[config.mk]
export PLATFORM = ihp-sg13g2
export DESIGN_NAME = pipeline_if_stage5
export DESIGN_NICKNAME = d
export VERILOG_FILES = /design/src/rtl/pipeline_if_stage5.sv
export SDC_FILE = /design/constraint.sdc
export NUM_CORES = 1
export LEC_CHECK = 0
export ABC_CLOCK_PERIOD_IN_PS = 2750
export BUFFER_PORTS_ARGS = -buffer_cell sg13g2_buf_4
export CAP_MARGIN = 20
export CORE_MARGIN = 18
export CORE_UTILIZATION = 60
export CTS_CLUSTER_DIAMETER = 30
export DETAILED_ROUTE_END_ITERATION = 8
export PLACE_DENSITY = 0.87
export SLEW_MARGIN = 40
export SYNTH_ARGS = -nofsm -noshare
export SYNTH_HDL_FRONTEND = slang
export SYNTH_SLANG_ARGS = --single-unit
[constraint.sdc]
create_clock -name clk -period 2.75 [get_ports clk]
set_clock_uncertainty 0.15 [all_clocks]
set_input_delay 0.275 -clock clk [delete_from_list [all_inputs] [get_ports clk]]
set_output_delay 0.275 -clock clk [all_outputs]
set_load 0.05 [all_outputs]
[src/rtl/pipeline_if_stage5.sv]
`default_nettype none
// ============================================================================
// Module   : pipeline_if_stage5
// Brief    : Instruction-fetch stage. Owns the fetch PC and runs a single-
//            outstanding req/gnt/rvalid handshake to instruction memory. It
//            feeds the IF/ID register and honours branch redirects from EXB
//            by killing in-flight or buffered instructions and pulsing flush.
// Options  : IF_MISALIGN_CHK_EN - a misaligned redirect target raises a
//            sticky fetch_misalign and parks the FSM in HALT until reset.
//            When it is undefined, target bits [1:0] are forced to zero.
// Revision : 1.0 - initial release
// ============================================================================
module pipeline_if_stage5 #(
   parameter logic [63:0] RESET_PC = 64'h0000_0000_8000_0000,
   parameter logic [31:0] NOP_INST = 32'h0000_0013
) (
   input  logic        clk,
   input  logic        reset,
   input  logic        stall,
   input  logic        branch_taken_EXB,
   input  logic [63:0] branch_target_EXB,
   output logic        imem_req,
   output logic [63:0] imem_addr,
   input  logic        imem_gnt,
   input  logic        imem_rvalid,
   input  logic [31:0] imem_rdata,
   output logic [63:0] pc_IF,
   output logic [31:0] inst_IF,
   output logic        valid_IF,
   output logic        flush_IF,
   output logic        fetch_misalign
);

`ifdef IF_MISALIGN_CHK_EN
   typedef enum logic [1:0] {
      S_REQ  = 2'd0,
      S_WAIT = 2'd1,
      S_HOLD = 2'd2,
      S_HALT = 2'd3
   } state_t;
`else
   typedef enum logic [1:0] {
      S_REQ  = 2'd0,
      S_WAIT = 2'd1,
      S_HOLD = 2'd2
   } state_t;
`endif

   localparam logic [63:0] c_PC_STEP = 64'd4;

   state_t      r_state;
   logic [63:0] r_fetch_pc;
   logic        r_kill;
   logic [63:0] r_skid_pc;
   logic [31:0] r_skid_inst;
   logic [63:0] r_pc_if;
   logic [31:0] r_inst_if;
   logic        r_valid_if;
   logic [63:0] w_target;

`ifdef IF_MISALIGN_CHK_EN
   logic        r_misalign;
   logic        w_misalign;

   // A taken branch to a non-word-aligned address is an error, not a redirect
   assign w_target       = branch_target_EXB;
   assign w_misalign     = branch_taken_EXB & (|branch_target_EXB[1:0]);
   assign fetch_misalign = r_misalign;
`else
   logic        w_unused_lsb;

   // Without the checker the low bits are simply dropped
   assign w_target       = {branch_target_EXB[63:2], 2'b00};
   assign w_unused_lsb   = ^branch_target_EXB[1:0];
   assign fetch_misalign = 1'b0;
`endif

   // Requests only go out from REQ and never while reset is held
   assign imem_req  = (r_state == S_REQ) & reset;
   assign imem_addr = r_fetch_pc;
   assign flush_IF  = branch_taken_EXB;
   assign pc_IF     = r_pc_if;
   assign inst_IF   = r_inst_if;
   assign valid_IF  = r_valid_if;

   // Fetch FSM, fetch PC, skid buffer and IF/ID register
   always_ff @(posedge clk or negedge reset) begin
      if (!reset) begin
         r_state     <= S_REQ;
         r_fetch_pc  <= RESET_PC;
         r_kill      <= 1'b0;
         r_skid_pc   <= 64'd0;
         r_skid_inst <= 32'd0;
         r_pc_if     <= 64'd0;
         r_inst_if   <= NOP_INST;
         r_valid_if  <= 1'b0;
`ifdef IF_MISALIGN_CHK_EN
         r_misalign  <= 1'b0;
`endif
      end else begin
         // Redirect squashes IF/ID even under stall; an unstalled idle cycle
         // leaves a bubble; a stalled cycle keeps the register as it is.
         if (branch_taken_EXB || !stall) begin
            r_valid_if <= 1'b0;
            r_inst_if  <= NOP_INST;
         end

         case (r_state)
            S_REQ: begin
               if (branch_taken_EXB)
                  r_fetch_pc <= w_target;
               if (imem_gnt) begin
                  r_state <= S_WAIT;
                  // Granted request was for the old PC, so its data is dead
                  r_kill  <= branch_taken_EXB;
               end
            end
            S_WAIT: begin
               if (imem_rvalid) begin
                  if (r_kill || branch_taken_EXB) begin
                     r_kill  <= 1'b0;
                     r_state <= S_REQ;
                     if (branch_taken_EXB)
                        r_fetch_pc <= w_target;
                  end else if (!stall) begin
                     r_pc_if    <= r_fetch_pc;
                     r_inst_if  <= imem_rdata;
                     r_valid_if <= 1'b1;
                     r_fetch_pc <= r_fetch_pc + c_PC_STEP;
                     r_state    <= S_REQ;
                  end else begin
                     r_skid_pc   <= r_fetch_pc;
                     r_skid_inst <= imem_rdata;
                     r_state     <= S_HOLD;
                  end
               end else if (branch_taken_EXB) begin
                  // Response still owed; remember to drop it when it lands
                  r_fetch_pc <= w_target;
                  r_kill     <= 1'b1;
               end
            end
            S_HOLD: begin
               if (branch_taken_EXB) begin
                  r_fetch_pc <= w_target;
                  r_state    <= S_REQ;
               end else if (!stall) begin
                  r_pc_if    <= r_skid_pc;
                  r_inst_if  <= r_skid_inst;
                  r_valid_if <= 1'b1;
                  r_fetch_pc <= r_fetch_pc + c_PC_STEP;
                  r_state    <= S_REQ;
               end
            end
`ifdef IF_MISALIGN_CHK_EN
            S_HALT: begin
               r_state <= S_HALT;
            end
`endif
            default: begin
               r_state <= S_REQ;
            end
         endcase

`ifdef IF_MISALIGN_CHK_EN
         // Misaligned redirect overrides everything and parks the stage
         if (w_misalign) begin
            r_misalign <= 1'b1;
            r_valid_if <= 1'b0;
            r_inst_if  <= NOP_INST;
            r_kill     <= 1'b0;
            r_state    <= S_HALT;
         end
`endif
      end
   end

endmodule
`default_nettype wire

# Word-level counts from Yosys, hierarchy flattened
# Cells that the tools add are included.
[classes] add_sub_neg=1 n_mux=37 reduce_logical=11 n_eq_ne=11 n_bitwise=2
[op_table] op="two-way mux 64 bit" count=10
[op_table] op="two-way mux 32 bit" count=6
[op_table] op="case mux 64 bit (3 select lines)" count=1
[op_table] op="case mux 64 bit (2 select lines)" count=1
[op_table] op="adder 64 x 3 -> 64 bit, second input constant" count=1
[op_table] op="case mux 32 bit (2 select lines)" count=1
[op_table] op="two-way mux 2 bit" count=6
[op_table] op="!= test 2 bit, second input constant" count=6
[op_table] op="two-way mux 1 bit" count=9
[op_table] op="!= test 3 bit, second input constant" count=3
[op_table] op="AND reduction 4 bit" count=2
[op_table] op="case mux 2 bit (3 select lines)" count=1
[op_table] op="AND reduction 6 bit" count=1
[op_table] op="case mux 1 bit (2 select lines)" count=2
[op_table] op="nonzero test 2 bit" count=2
[op_table] op="AND reduction 3 bit" count=1
[op_table] op="nonzero test 3 bit" count=1
[op_table] op="== test 2 x 1 -> 1 bit, second input constant" count=1
[op_table] op="== test 2 bit, second input constant" count=1
[op_table] op="logical NOT 2 bit" count=1
[op_table] op="logical OR 1 bit" count=2
[op_table] op="AND 1 bit" count=1
[op_table] op="logical NOT 1 bit" count=1
[op_table] op="inverter 1 bit" count=1
[word_totals] inputBits=102 out_inout_bits=164 word_cells=70 reg_bits=260

# Longest topological paths before layout
# Gate-level depths: netlist (run 1).
[depth] depth_word=7 depth_mapped=11 ltp_nobuf=6

# Worst setup path after synthesis (run 1)
# OpenSTA, ideal clock, no wires.
[synth_path] path_kind="register to register" startpoint="register r_fetch_pc[13], in the netlist imem_addr[13]" endpoint="register r_fetch_pc[48], in the netlist imem_addr[48]" setup_ps=121 path_stages_with_launch=9 path_buffers=2 setup_slack_ps=981 arrival_time_ps=1499 period_less_slack_ps=1769 required_time_ps=2479 cell_sequence="dfrbpq_1 buf_16 nand4_1 or2_2 buf_2 nor4_2 nand4_1 mux2_1 nand2_1"
[synth_between] elab_chain_cells=5 word_cells_on_any_way=6 cone_classes="1 x add/sub; 5 x mux"
[synth_lines] element="start: declaration" line="52" text="logic [63:0] r_fetch_pc;"
[synth_lines] element="start signal: assignment" line="111" text="r_fetch_pc <= w_target;"
[synth_lines] element="start signal: assignment" line="124" text="r_fetch_pc <= w_target;"
[synth_lines] element="start signal: assignment" line="129" text="r_fetch_pc <= r_fetch_pc + c_PC_STEP;"
[synth_lines] element="adder 64 x 3 -> 64 bit (*)" line="129, 150"
[synth_lines] element="two-way mux 64 bit (*)" line="125, 146"
[synth_lines] element="two-way mux 64 bit" line="120" text="if (r_kill || branch_taken_EXB) begin"
[synth_lines] element="two-way mux 64 bit" line="119" text="if (imem_rvalid) begin"
[synth_lines] element="case mux 64 bit (3 select lines) (*)" line="108" text="case (r_state)"
# Every way passes the cells marked *; elsewhere a longest branch is shown, timed or not.
# A chain may end at the register's enable or synchronous reset.

# Worst setup path after layout (run 1)
[layout_path] startpoint="register r_fetch_pc[23], in the netlist imem_addr[23]" endpoint="register r_fetch_pc[59], in the netlist imem_addr[59]"
# Same word-level chain as after synthesis.

==> results.cfg, run 1 <==
[final_layout]
diodes = 0
area_growth_syn_to_layout_pct = 40.7
nets = 1846
fin_util_pct = 86.5
fillerInstances = 913
drive_above_1_share_pct = 22.5
final_area_um2 = 32800

[logic_synthesis]
synthesis.area_um2 = 23300
ys.flop_type = dfrbpq_1
ys_types = 35
netlist_instances = 1286
synth_top_area_cell = dfrbpq_1
yosysTopAreaCellShare_pct = 54.6
synth_seq_cells = 260
yosysSeqAreaShare_pct = 54.6
syn-num-nets = 1388
syn_area_per_cell_um2 = 18.2
synthTopCellsByArea = dfrbpq_1 55%, mux2_1 10%, o21ai_1 5.6%
ys_warn_count = 1

[worst_setup_path]
reg2reg_depth = 7
timing.rr.end = imem_addr[59]
critPathSlowestCell = nand4_1
max_stage_delay_ns = 0.53
critical_path.max_fanout = 8
end_kind = flip-flop
rrSetupSlack_ns = 0.29
worstPathArrival_ns = 2.57
required_ns = 2.86
worst_setup_path_start_kind = flip-flop
path_cells = nand3_1, nor4_1, nand4_1, buf_1, nor2_1, xnor2_1, o21ai_1
critPathKind = flip-flop to flip-flop
reg2reg_from = imem_addr[23]

[hold_path]
worst_hold_path_type = input pin to flip-flop
worst_hold_path.num_cells = 4
hold_end = imem_addr[30]
hold_path_startpoint = branch_target_EXB[30]

[sta]
drv_fanout = 1
finalWorstSetupSlack_ns = 0.290
slew_headroom_pct = 68.8
slew_violations = 0
fmax_mhz = 406
finalCritPeriodShare_pct = 89.5
tightest_slew_ns = 0.783
holdWs_ns = 0.0280
setup_viol = 0
rsz0062_at_grt = no
layout_min_cycle_time_ns = 2.46
hold_violations = 0
tns_ns = 0

[clock_network]
tritoncts = done
cts-resized-gates = 0
cts_num_sinks = 260
cts_setup_buffers = 0
htree_levels = 4
root_buffer = buf_8
clkTransAtPathRegs_ns = 0.02
cts_inserted_buffers = 81
clk_latency_ns = 0.39
clk_path_buf_depth = 3

[detailed_routing]
wl_per_cell_um = 42.6
first_pass_iters = 5
viasPerCell = 7.57
wl_um = 76000
vias = 13495
antenna_left = 0
route.metal4.wl_um = 10800
metal3_length_um = 29100
wl_metal2_um = 35600
drc = 0
drtIter0Drc = 1511

[die]
tap_cells = 0
die-height_um = 233
rows = 51
core_um2 = 37900
initial_core_util_pct = 61.5
dieWidth_um = 233
die_area_um2 = 54400
ioPinCount = 266

[run]
max_cap_violations = 0

[power_and_ir_drop]
power_frac_clock_pct = 37.7
p_seq_share_pct = 43.0
vdd_drop_max_mv = 9.92
p_leak_nw = 731
p_int_mw = 12.9
powerDensity_nw_per_um2 = 531
p_comb_share_pct = 19.3
switchingPower_mw = 4.58
p_sw_share_pct = 26.3

[global_routing]
track_usage_pct = 18.1
grt_antenna_before_repair = 0
grt_pass1_vias = 13014
grt_start_max_net_pins = 17
grt_pass1_wl_um = 111000
grt_overflow = 0

[placement]
preCtsSetupSlack_ns = 0.639
place.gp.congestion = 0.578
portBuffers = 262
dp_hpwl_um = 43600
place_area_um2 = 27100

[status]
violations = max-fanout violations
status = complete, but fails checks
-- kinds of logic after synthesis --
| family | after synthesis | synth area share (%) |
|---|---|---|
| buffers and inverters | 205 | 6.86 |
| and+or+nand+nor | 369 | 14.6 |
| AOI/OAI and AO/OA | 298 | 12.4 |
| xor gates and xnor gates | 22 | 1.37 |
| DFF | 260 | 54.6 |
| other | 1 | 0.0311 |
| muxes | 131 | 10.2 |
-- placed cells by master (no fill, tap or decap), types with 5 or more instances in the layout --
| cell type | netlist | layout |
|---|---|---|
| buf_4 | 12 | 262 |
| dfrbpq_1 | 260 | 260 |
| buf_1 | 86 | 152 |
| o21ai_1 | 145 | 145 |
| mux2_1 | 131 | 131 |
| nand2_1 | 102 | 102 |
| dlygate4sd3_1 | 0 | 90 |
| buf_16 | 1 | 83 |
| a21oi_1 | 81 | 81 |
| inv_1 | 64 | 73 |
| nor2_1 | 58 | 58 |
| a22oi_1 | 51 | 51 |
| nand3_1 | 37 | 37 |
| nand4_1 | 28 | 28 |
| and2_1 | 27 | 27 |
| nor4_1 | 24 | 24 |
| nor3_1 | 18 | 18 |
| xnor2_1 | 16 | 16 |
| or2_1 | 16 | 16 |
| buf_8 | 2 | 13 |
| inv_2 | 0 | 12 |
| buf_2 | 40 | 12 |
| a21o_1 | 11 | 11 |
| nor4_2 | 10 | 10 |
| a221oi_1 | 10 | 10 |
| and3_1 | 9 | 9 |
| or3_1 | 9 | 9 |
| nand3b_1 | 8 | 8 |
| nor2b_1 | 7 | 7 |
| nand2b_1 | 7 | 7 |
| xor2_1 | 6 | 6 |
| inv_4 | 0 | 5 |
-- state kept, by name, summed over array words and instances, names as in the netlist --
name         flops
imem_addr       64
inst_IF         32
r_skid_inst     32
r_skid_pc       64
valid_IF         1
r_state          2
pc_IF           64
r_kill           1
-- worst max-delay path, delay by kind of cell (launching register included) --
kind                   cells  cell delay, ns
AO/OA/AOI/OAI              1            0.10
XOR/XNOR                   1            0.11
buffers and inverters      1            0.19
flip-flops                 1            0.32
AND/OR/NAND/NOR            4            1.46
-- layer usage --
layer / global-route usage (%) / share of wire [%] / vias up
Metal5: 0.178 / 0.52 / -
Metal4: 4.66 / 14 / 45
Metal1: - / - / 5649
Metal3: 23.8 / 38 / 1324
Metal2: 47.0 / 47 / 6477
-- final cells by class --
class | count | area, um2 | share of cell area [%]
clock inverter | 26 | 191 | 0.580
timing repair buffer | 516 | 6480 | 19.7
sequential | 260 | 12700 | 38.8
clock buffer | 96 | 4070 | 12.4
tie | 1 | 7.26 | 0.0221
inverter | 64 | 348 | 1.06
multi-input combinational | 820 | 9000 | 27.4
-- metrics by stage --
| stage | power (mW) | cells |
|---|---|---|
| detailed placement | 10.5 | 1571 |
| global route | 17.8 | 1783 |
| finish | 17.4 | 1783 |
| global placement | 10.3 | 1571 |
| floorplan | 9.15 | 1286 |
| CTS | 17.1 | 1782 |
-- timing repair --
action                                  4_1_cts  5_1_grt
endpoints found under the setup margin        0        0
hold buffers                                 89        1
endpoints found under the hold margin       120        1
-- cells in the mapped netlist, drive strengths merged, types with 17 or more instances --
| cell | instances |
|---|---|
| nor4 | 34 |
| mux2 | 131 |
| nand3 | 37 |
| inv | 64 |
| and2 | 27 |
| buf | 141 |
| dfrbpq | 260 |
| nor3 | 19 |
| o21ai | 145 |
| nand4 | 28 |
| nor2 | 58 |
| or2 | 17 |
| a21oi | 81 |
| nand2 | 105 |
| a22oi | 51 |
-- how the worst max path moves through the flow --
stage,to,slack [ns],depth (start not counted),from
6_report,imem_addr[59],0.29,7,imem_addr[23]
5_1_grt,imem_addr[59],0.20,7,imem_addr[23]
4_1_cts,r_skid_inst[12],0.54,9,stall
3_5_place_dp,pc_IF[16],0.64,8,imem_rvalid
3_3_place_gp,imem_addr[29],0.65,8,imem_addr[6]
2_1_floorplan,imem_addr[48],0.98,8,imem_addr[13]
-- power by group through the flow --
stage | clock (mW) | sequential [mW] | combinational, mW
5_1_grt | 6.71 | 7.57 | 3.52
2_1_floorplan | 0 | 8.09 | 1.06
3_5_place_dp | 0 | 7.38 | 3.07
4_1_cts | 6.47 | 7.42 | 3.26
3_3_place_gp | 0 | 7.34 | 3.01
6_report | 6.58 | 7.49 | 3.36
Power figures use the tool's default switching activity.
==> run 2: changes to the inputs <==
ABC_AREA = 1   (was not set)
PLACE_DENSITY = 0.88   (was 0.87)
==> run 2 against run 1 <==
  * The flow still finishes with violations (max-fanout violations)
  * Final cell count is 14% higher
  * Flip-flop and latch count stayed put
  * Design area is 1.8% higher
  * Setup slack worse by 0.053 ns
  * Synthesized cell count is 14% higher
  * Critical path type unchanged
  * Largest cell class unchanged
  * Largest power group unchanged
==> results.cfg, run 2 <==
[status]
violations = max-fanout violations
status = complete, but fails checks

[detailed_routing]
topRoutingLayerUsed = Metal5
viasPerCell = 7.20
vias = 14656
drtIter0Drc = 1636
metal3_length_um = 28300
drc = 0
wl_metal2_um = 36500
wl_per_cell_um = 37.4
wl_um = 76100
first_pass_iters = 5
route.metal4.wl_um = 11200
antenna_left = 0

[die]
die-height_um = 231
core_um2 = 37500
die_area_um2 = 53200
tap_cells = 0
initial_core_util_pct = 60.7
dieWidth_um = 231
ioPinCount = 266
rows = 51

[clock_network]
tritoncts = done
root_buffer = buf_8
clkTransAtPathRegs_ns = 0.03
clk_path_buf_depth = 3
cts_setup_buffers = 0
htree_levels = 4
clk_latency_ns = 0.40
cts_inserted_buffers = 82
cts_num_sinks = 260
cts-resized-gates = 0

[worst_setup_path]
critPathKind = flip-flop to flip-flop
critical_path.max_fanout = 6
max_stage_delay_ns = 0.36
path_cells = nand2_1, nor3_2, nand4_1, nor3_2, nand4_1, inv_1, nand3_1, o21ai_1, nand2_1, a22oi_1
critPathSlowestCell = nand4_1
worst_setup_path_start_kind = flip-flop
worstPathArrival_ns = 2.62
required_ns = 2.86
end_kind = flip-flop

[logic_synthesis]
synth_xor_area_share_pct = 1.15
synthSimpleGateAreaFrac_pct = 17.0
syn-num-nets = 1562
syn_area_per_cell_um2 = 15.6
synthTopCellsByArea = dfrbpq_1 56%, a21oi_1 7.9%, o21ai_1 6.4%
ys_warn_count = 1
synth_compound_area_share_pct = 19.1
synth_seq_cells = 260
synthMuxAreaShare_pct = 0.239
ys_types = 27
synthesis.area_um2 = 22700
yosysTopAreaCellShare_pct = 56.0
synth_comb_area_leader = compound AO/OA/AOI/OAI gates
yosysSeqAreaShare_pct = 56.0
netlist_instances = 1460
synth_most_common_cell = dfrbpq_1
ys.flop_type = dfrbpq_1
synth_top_area_cell = dfrbpq_1
synth_common_cells = 260 x dfrbpq_1, 199 x a21oi_1, 189 x nand2_1

[sta]
drv_fanout = 1
rsz0062_at_grt = no
hold_violations = 0
slew_violations = 0
tightest_slew_ns = 0.604
finalCritPeriodShare_pct = 91.4
fmax_mhz = 398
setup_viol = 0
finalWorstSetupSlack_ns = 0.237
slew_headroom_pct = 75.9
layout_min_cycle_time_ns = 2.51
tns_ns = 0

[global_routing]
grt_pass1_wl_um = 113000
grt_antenna_before_repair = 0
grt_start_max_net_pins = 17
track_usage_pct = 18.4
grt_overflow = 0
grt_pass1_vias = 13789

[power_and_ir_drop]
vdd_drop_max_mv = 10.4
p_total_mw = 18.5
p_leak_nw = 662
powerDensity_nw_per_um2 = 553

[final_layout]
area_growth_syn_to_layout_pct = 47.0
fillerInstances = 920
final_cell_mix = 262 x buf_4, 260 x dfrbpq_1, 199 x a21oi_1, 189 x nand2_1, 180 x nor2_1
nets = 2082
layout_commonest_cell = buf_4
final_area_um2 = 33400
drive_above_1_share_pct = 19.1
diodes = 0

[run]
max_cap_violations = 0

[placement]
place.gp.congestion = 0.578
dp_hpwl_um = 43500
place_area_um2 = 27100
portBuffers = 262
preCtsSetupSlack_ns = 0.294

[hold_path]
worst_hold_path_type = input pin to flip-flop
run 2: cell types whose count changed after synthesis, sizes merged, moves of 26 or more:
cell,previous run,this run
inv,64,133
and2,27,1
nor2,58,180
nand2,105,190
a22oi,51,86
buf,141,98
mux2,131,3
a21oi,81,200
run 2: per-layer routing:
| layer | track usage (%) | up-vias |
|---|---|---|
| Metal1 | - | 6264 |
| Metal2 | 49.3 | 7038 |
| Metal3 | 23.3 | 1319 |
| Metal4 | 4.78 | 35 |
| Metal5 | 0 | - |
run 2: report_power, final:
part	switching [mW]	internal, mW
logic	2.45	1.26
registers	0.640	6.81
clock network	1.95	5.37
run 2: worst max-delay path, delay by kind of cell, from the launching register on:
kind / cells / cell delay, ns
buf+inv: 1 / 0.13
compound gates: 2 / 0.21
simple gates: 7 / 1.65
flops: 1 / 0.23
run 2: final cells by class:
type	instances	area, um2	area share [%]
clock buffer	105	4590	13.7
tie	1	7.26	0.0217
timing repair buffer	534	6610	19.8
inverter	133	737	2.20
sequential	260	12700	38.1
clock inverter	34	225	0.673
multi-input combinational	968	8540	25.5
run 2: final timing paths:
| check | start | end | slack [ns] | cells after the start |
|---|---|---|---|---|
| min reg2reg | r_skid_pc[33] | r_skid_pc[33] | 0.14 | 2 |
| min in group asynchronous | reset | pc_IF[59] | 0.14 | 2 |
| max | imem_addr[3] | imem_addr[51] | 0.24 | 10 |
| min | branch_target_EXB[2] | imem_addr[2] | 0.05 | 3 |
| max in group asynchronous | reset | inst_IF[18] | 1.59 | 4 |
| max reg2reg | imem_addr[3] | imem_addr[51] | 0.24 | 10 |
run 2: repair_timing:
action,in CTS,in global routing
setup endpoints to repair,0,0
hold endpoints to repair,122,0
hold buffers,91,0
run 2: logic make-up after synthesis:
family                 after synthesis
flip-flops                         260
AO/OA/AOI/OAI                      457
XOR/XNOR                            18
buffers and inverters              231
other                                1
AND/OR/NAND/NOR                    490
multiplexers                         3
run 2: metrics by stage:
| stage | util [%] | std cells | hold WS [ns] |
|---|---|---|---|
| final | 89.2 | 2035 | 0.0463 |
| after global routing | 89.2 | 2035 | 0.0354 |
| after CTS | 89.2 | 2035 | 0.0369 |
| after detailed placement | 72.4 | 1805 | 0.131 |
| after global placement | 72.4 | 1805 | 0.128 |
| after floorplan | - | 1460 | 0.118 |
==> run 3: changes to the inputs <==
ABC_CLOCK_PERIOD_IN_PS = not set   (was 2750)
BUFFER_PORTS_ARGS = -buffer_cell sg13g2_buf_2   (was -buffer_cell sg13g2_buf_4)
==> run 3 against run 2 <==
  * The run still ends with max-fanout violations unresolved
  * Core utilization fell by 5.8 points
  * Clock power fell by 15%
  * First-iteration DRC count down 7.6%
  * Largest power group unchanged
  * Highest routed layer unchanged
  * Critical endpoint is now imem_addr[58]
  * Combinational power down 11%
  * Register-to-register slack gained 0.17 ns
  * Final cell count fell by 0.98%
  * Sequential share of layout area up 2.6 points
  * Clock-buffer cell count decreased by 15
  * Setup slack improved by 0.17 ns
==> results.cfg, run 3 (synthesized netlist as in run 2, its figures left out) <==
[final_layout]
fillerInstances = 1198
final_area_um2 = 31300
drive_above_1_share_pct = 19.2
nets = 2079
diodes = 0
area_growth_syn_to_layout_pct = 37.5
final_cell_mix = 271 x buf_2, 260 x dfrbpq_1, 199 x a21oi_1, 189 x nand2_1, 180 x nor2_1
layout_commonest_cell = buf_2
post_layout_nonfiller_instances = 2015

[detailed_routing]
route.metal4.wl_um = 8740
wl_um = 68300
drc = 0
wl_per_cell_um = 33.9
vias = 14036
metal3_length_um = 26500
first_pass_iters = 5
drtIter0Drc = 1512
viasPerCell = 6.97
wl_metal2_um = 33000
antenna_left = 0

[worst_setup_path]
worstPathArrival_ns = 2.45
end_kind = flip-flop
max_stage_delay_ns = 0.24
required_ns = 2.85
path_delay_family = simple AND/OR/NAND/NOR gates
path_cells = nand3_1, nor2_1, nand3_1, inv_1, nand3b_1, nor2_1, inv_1, nor2_1, nand3_1, nor2b_1, nand2_1, nand2_1, nand3_1, a21oi_1
critPathSlowestCell = dfrbpq_1
critical_path.max_fanout = 5
critPathKind = flip-flop to flip-flop
worst_setup_path_start_kind = flip-flop
crit_buf_inv = 2
path_common_cell = nand3_1

[clock_network]
cts_inserted_buffers = 79
clk_path_buf_depth = 3
htree_levels = 4
tritoncts = done
cts_num_sinks = 260
clkTransAtPathRegs_ns = 0.02
clk_latency_ns = 0.39
cts-resized-gates = 0
root_buffer = buf_8

[die]
tap_cells = 0
rows = 51
dieWidth_um = 231
initial_core_util_pct = 60.7
die_area_um2 = 53200
die-height_um = 231
ioPinCount = 266
core_um2 = 37500

[power_and_ir_drop]
p_leak_nw = 711
powerDensity_nw_per_um2 = 541
vdd_drop_max_mv = 12.7

[global_routing]
grt_pass1_wl_um = 102000
track_usage_pct = 16.5
grt_antenna_before_repair = 0
grt_start_max_net_pins = 17
grt_overflow = 0
grt_pass1_vias = 13267

[sta]
finalWorstSetupSlack_ns = 0.409
tightest_slew_ns = 0.592
setup_viol = 0
tns_ns = 0
drv_fanout = 1
rsz0062_at_grt = no
hold_violations = 0
finalCritPeriodShare_pct = 85.1
slew_violations = 0
fmax_mhz = 427
layout_min_cycle_time_ns = 2.34
slew_headroom_pct = 76.4

[placement]
dp.cells = 1806
portBuffers = 262
preCtsSetupSlack_ns = 0.394
place.gp.congestion = 0.585
dp_hpwl_um = 43100
place_area_um2 = 25700

[status]
status = complete, but fails checks
violations = max-fanout violations

[hold_path]
worst_hold_path_type = input pin to flip-flop

[run]
max_cap_violations = 0
[run 3: cell count changes in the layout (fill, tap and decap cells not counted)]
cell	previous run	this run
buf_1	179	172
buf_16	97	80
buf_2	2	271
buf_4	262	1
buf_8	8	10
dlygate4sd3_1	91	90
inv_1	152	142
inv_2	10	15
[run 3: what timing repair did]
action / in CTS / in global routing
setup buffers: 0 / 0
endpoints found under the hold margin: 118 / 3
hold buffers: 87 / 3
[run 3: tightest hold or removal path, stage by stage]
cell and delay, ns:
buf_2 0.06, a21oi_1 0.09, a21oi_2 0.08
[run 3: final cells by class]
class                           count  area (um2)  area share [%]
Sequential cell                   260       12700            40.7
Clock buffer                       90        3860            12.4
Timing Repair Buffer              534        5190            16.6
Clock inverter                     29         207           0.661
Inverter                          133         737            2.35
Tie cell                            1        7.26          0.0232
Multi-Input combinational cell    968        8540            27.3
[run 3: final timing paths]
check / from / to / slack [ns] / depth (start not counted)
setup reg to reg: imem_addr[16] / imem_addr[58] / 0.41 / 14
hold reg to reg: r_skid_pc[27] / r_skid_pc[27] / 0.14 / 2
hold / removal: branch_target_EXB[63] / imem_addr[63] / 0.04 / 3
max in group asynchronous: reset / r_skid_inst[16] / 1.13 / 6
setup / recovery: imem_addr[16] / imem_addr[58] / 0.41 / 14
min in group asynchronous: reset / pc_IF[9] / 0.30 / 2
[run 3: where the power goes]
| part | internal, mW | switching (mW) |
|---|---|---|
| combinational | 0.957 | 2.34 |
| sequential | 6.81 | 0.563 |
| clock | 4.53 | 1.72 |
| total | 12.3 | 4.62 |
[run 3: layer usage]
layer   share of wire (%)  vias to the layer above  global-route usage [%]
Metal1                  -                     6244                       -
Metal2                 48                     6617                    43.7
Metal3                 39                     1153                    22.1
Metal4                 13                       22                    2.91
Metal5               0.11                        -                       0
[run 3: metrics by stage]
stage                     utilization (%)  total power, mW  hold slack [ns]
after global placement               68.7             10.2            0.127
after CTS                            83.3             16.7        0.0000689
after global routing                 83.5             17.4           0.0176
after detailed placement             68.7             10.4            0.132
after floorplan                         -             9.25            0.118
final                                83.5             16.9           0.0362
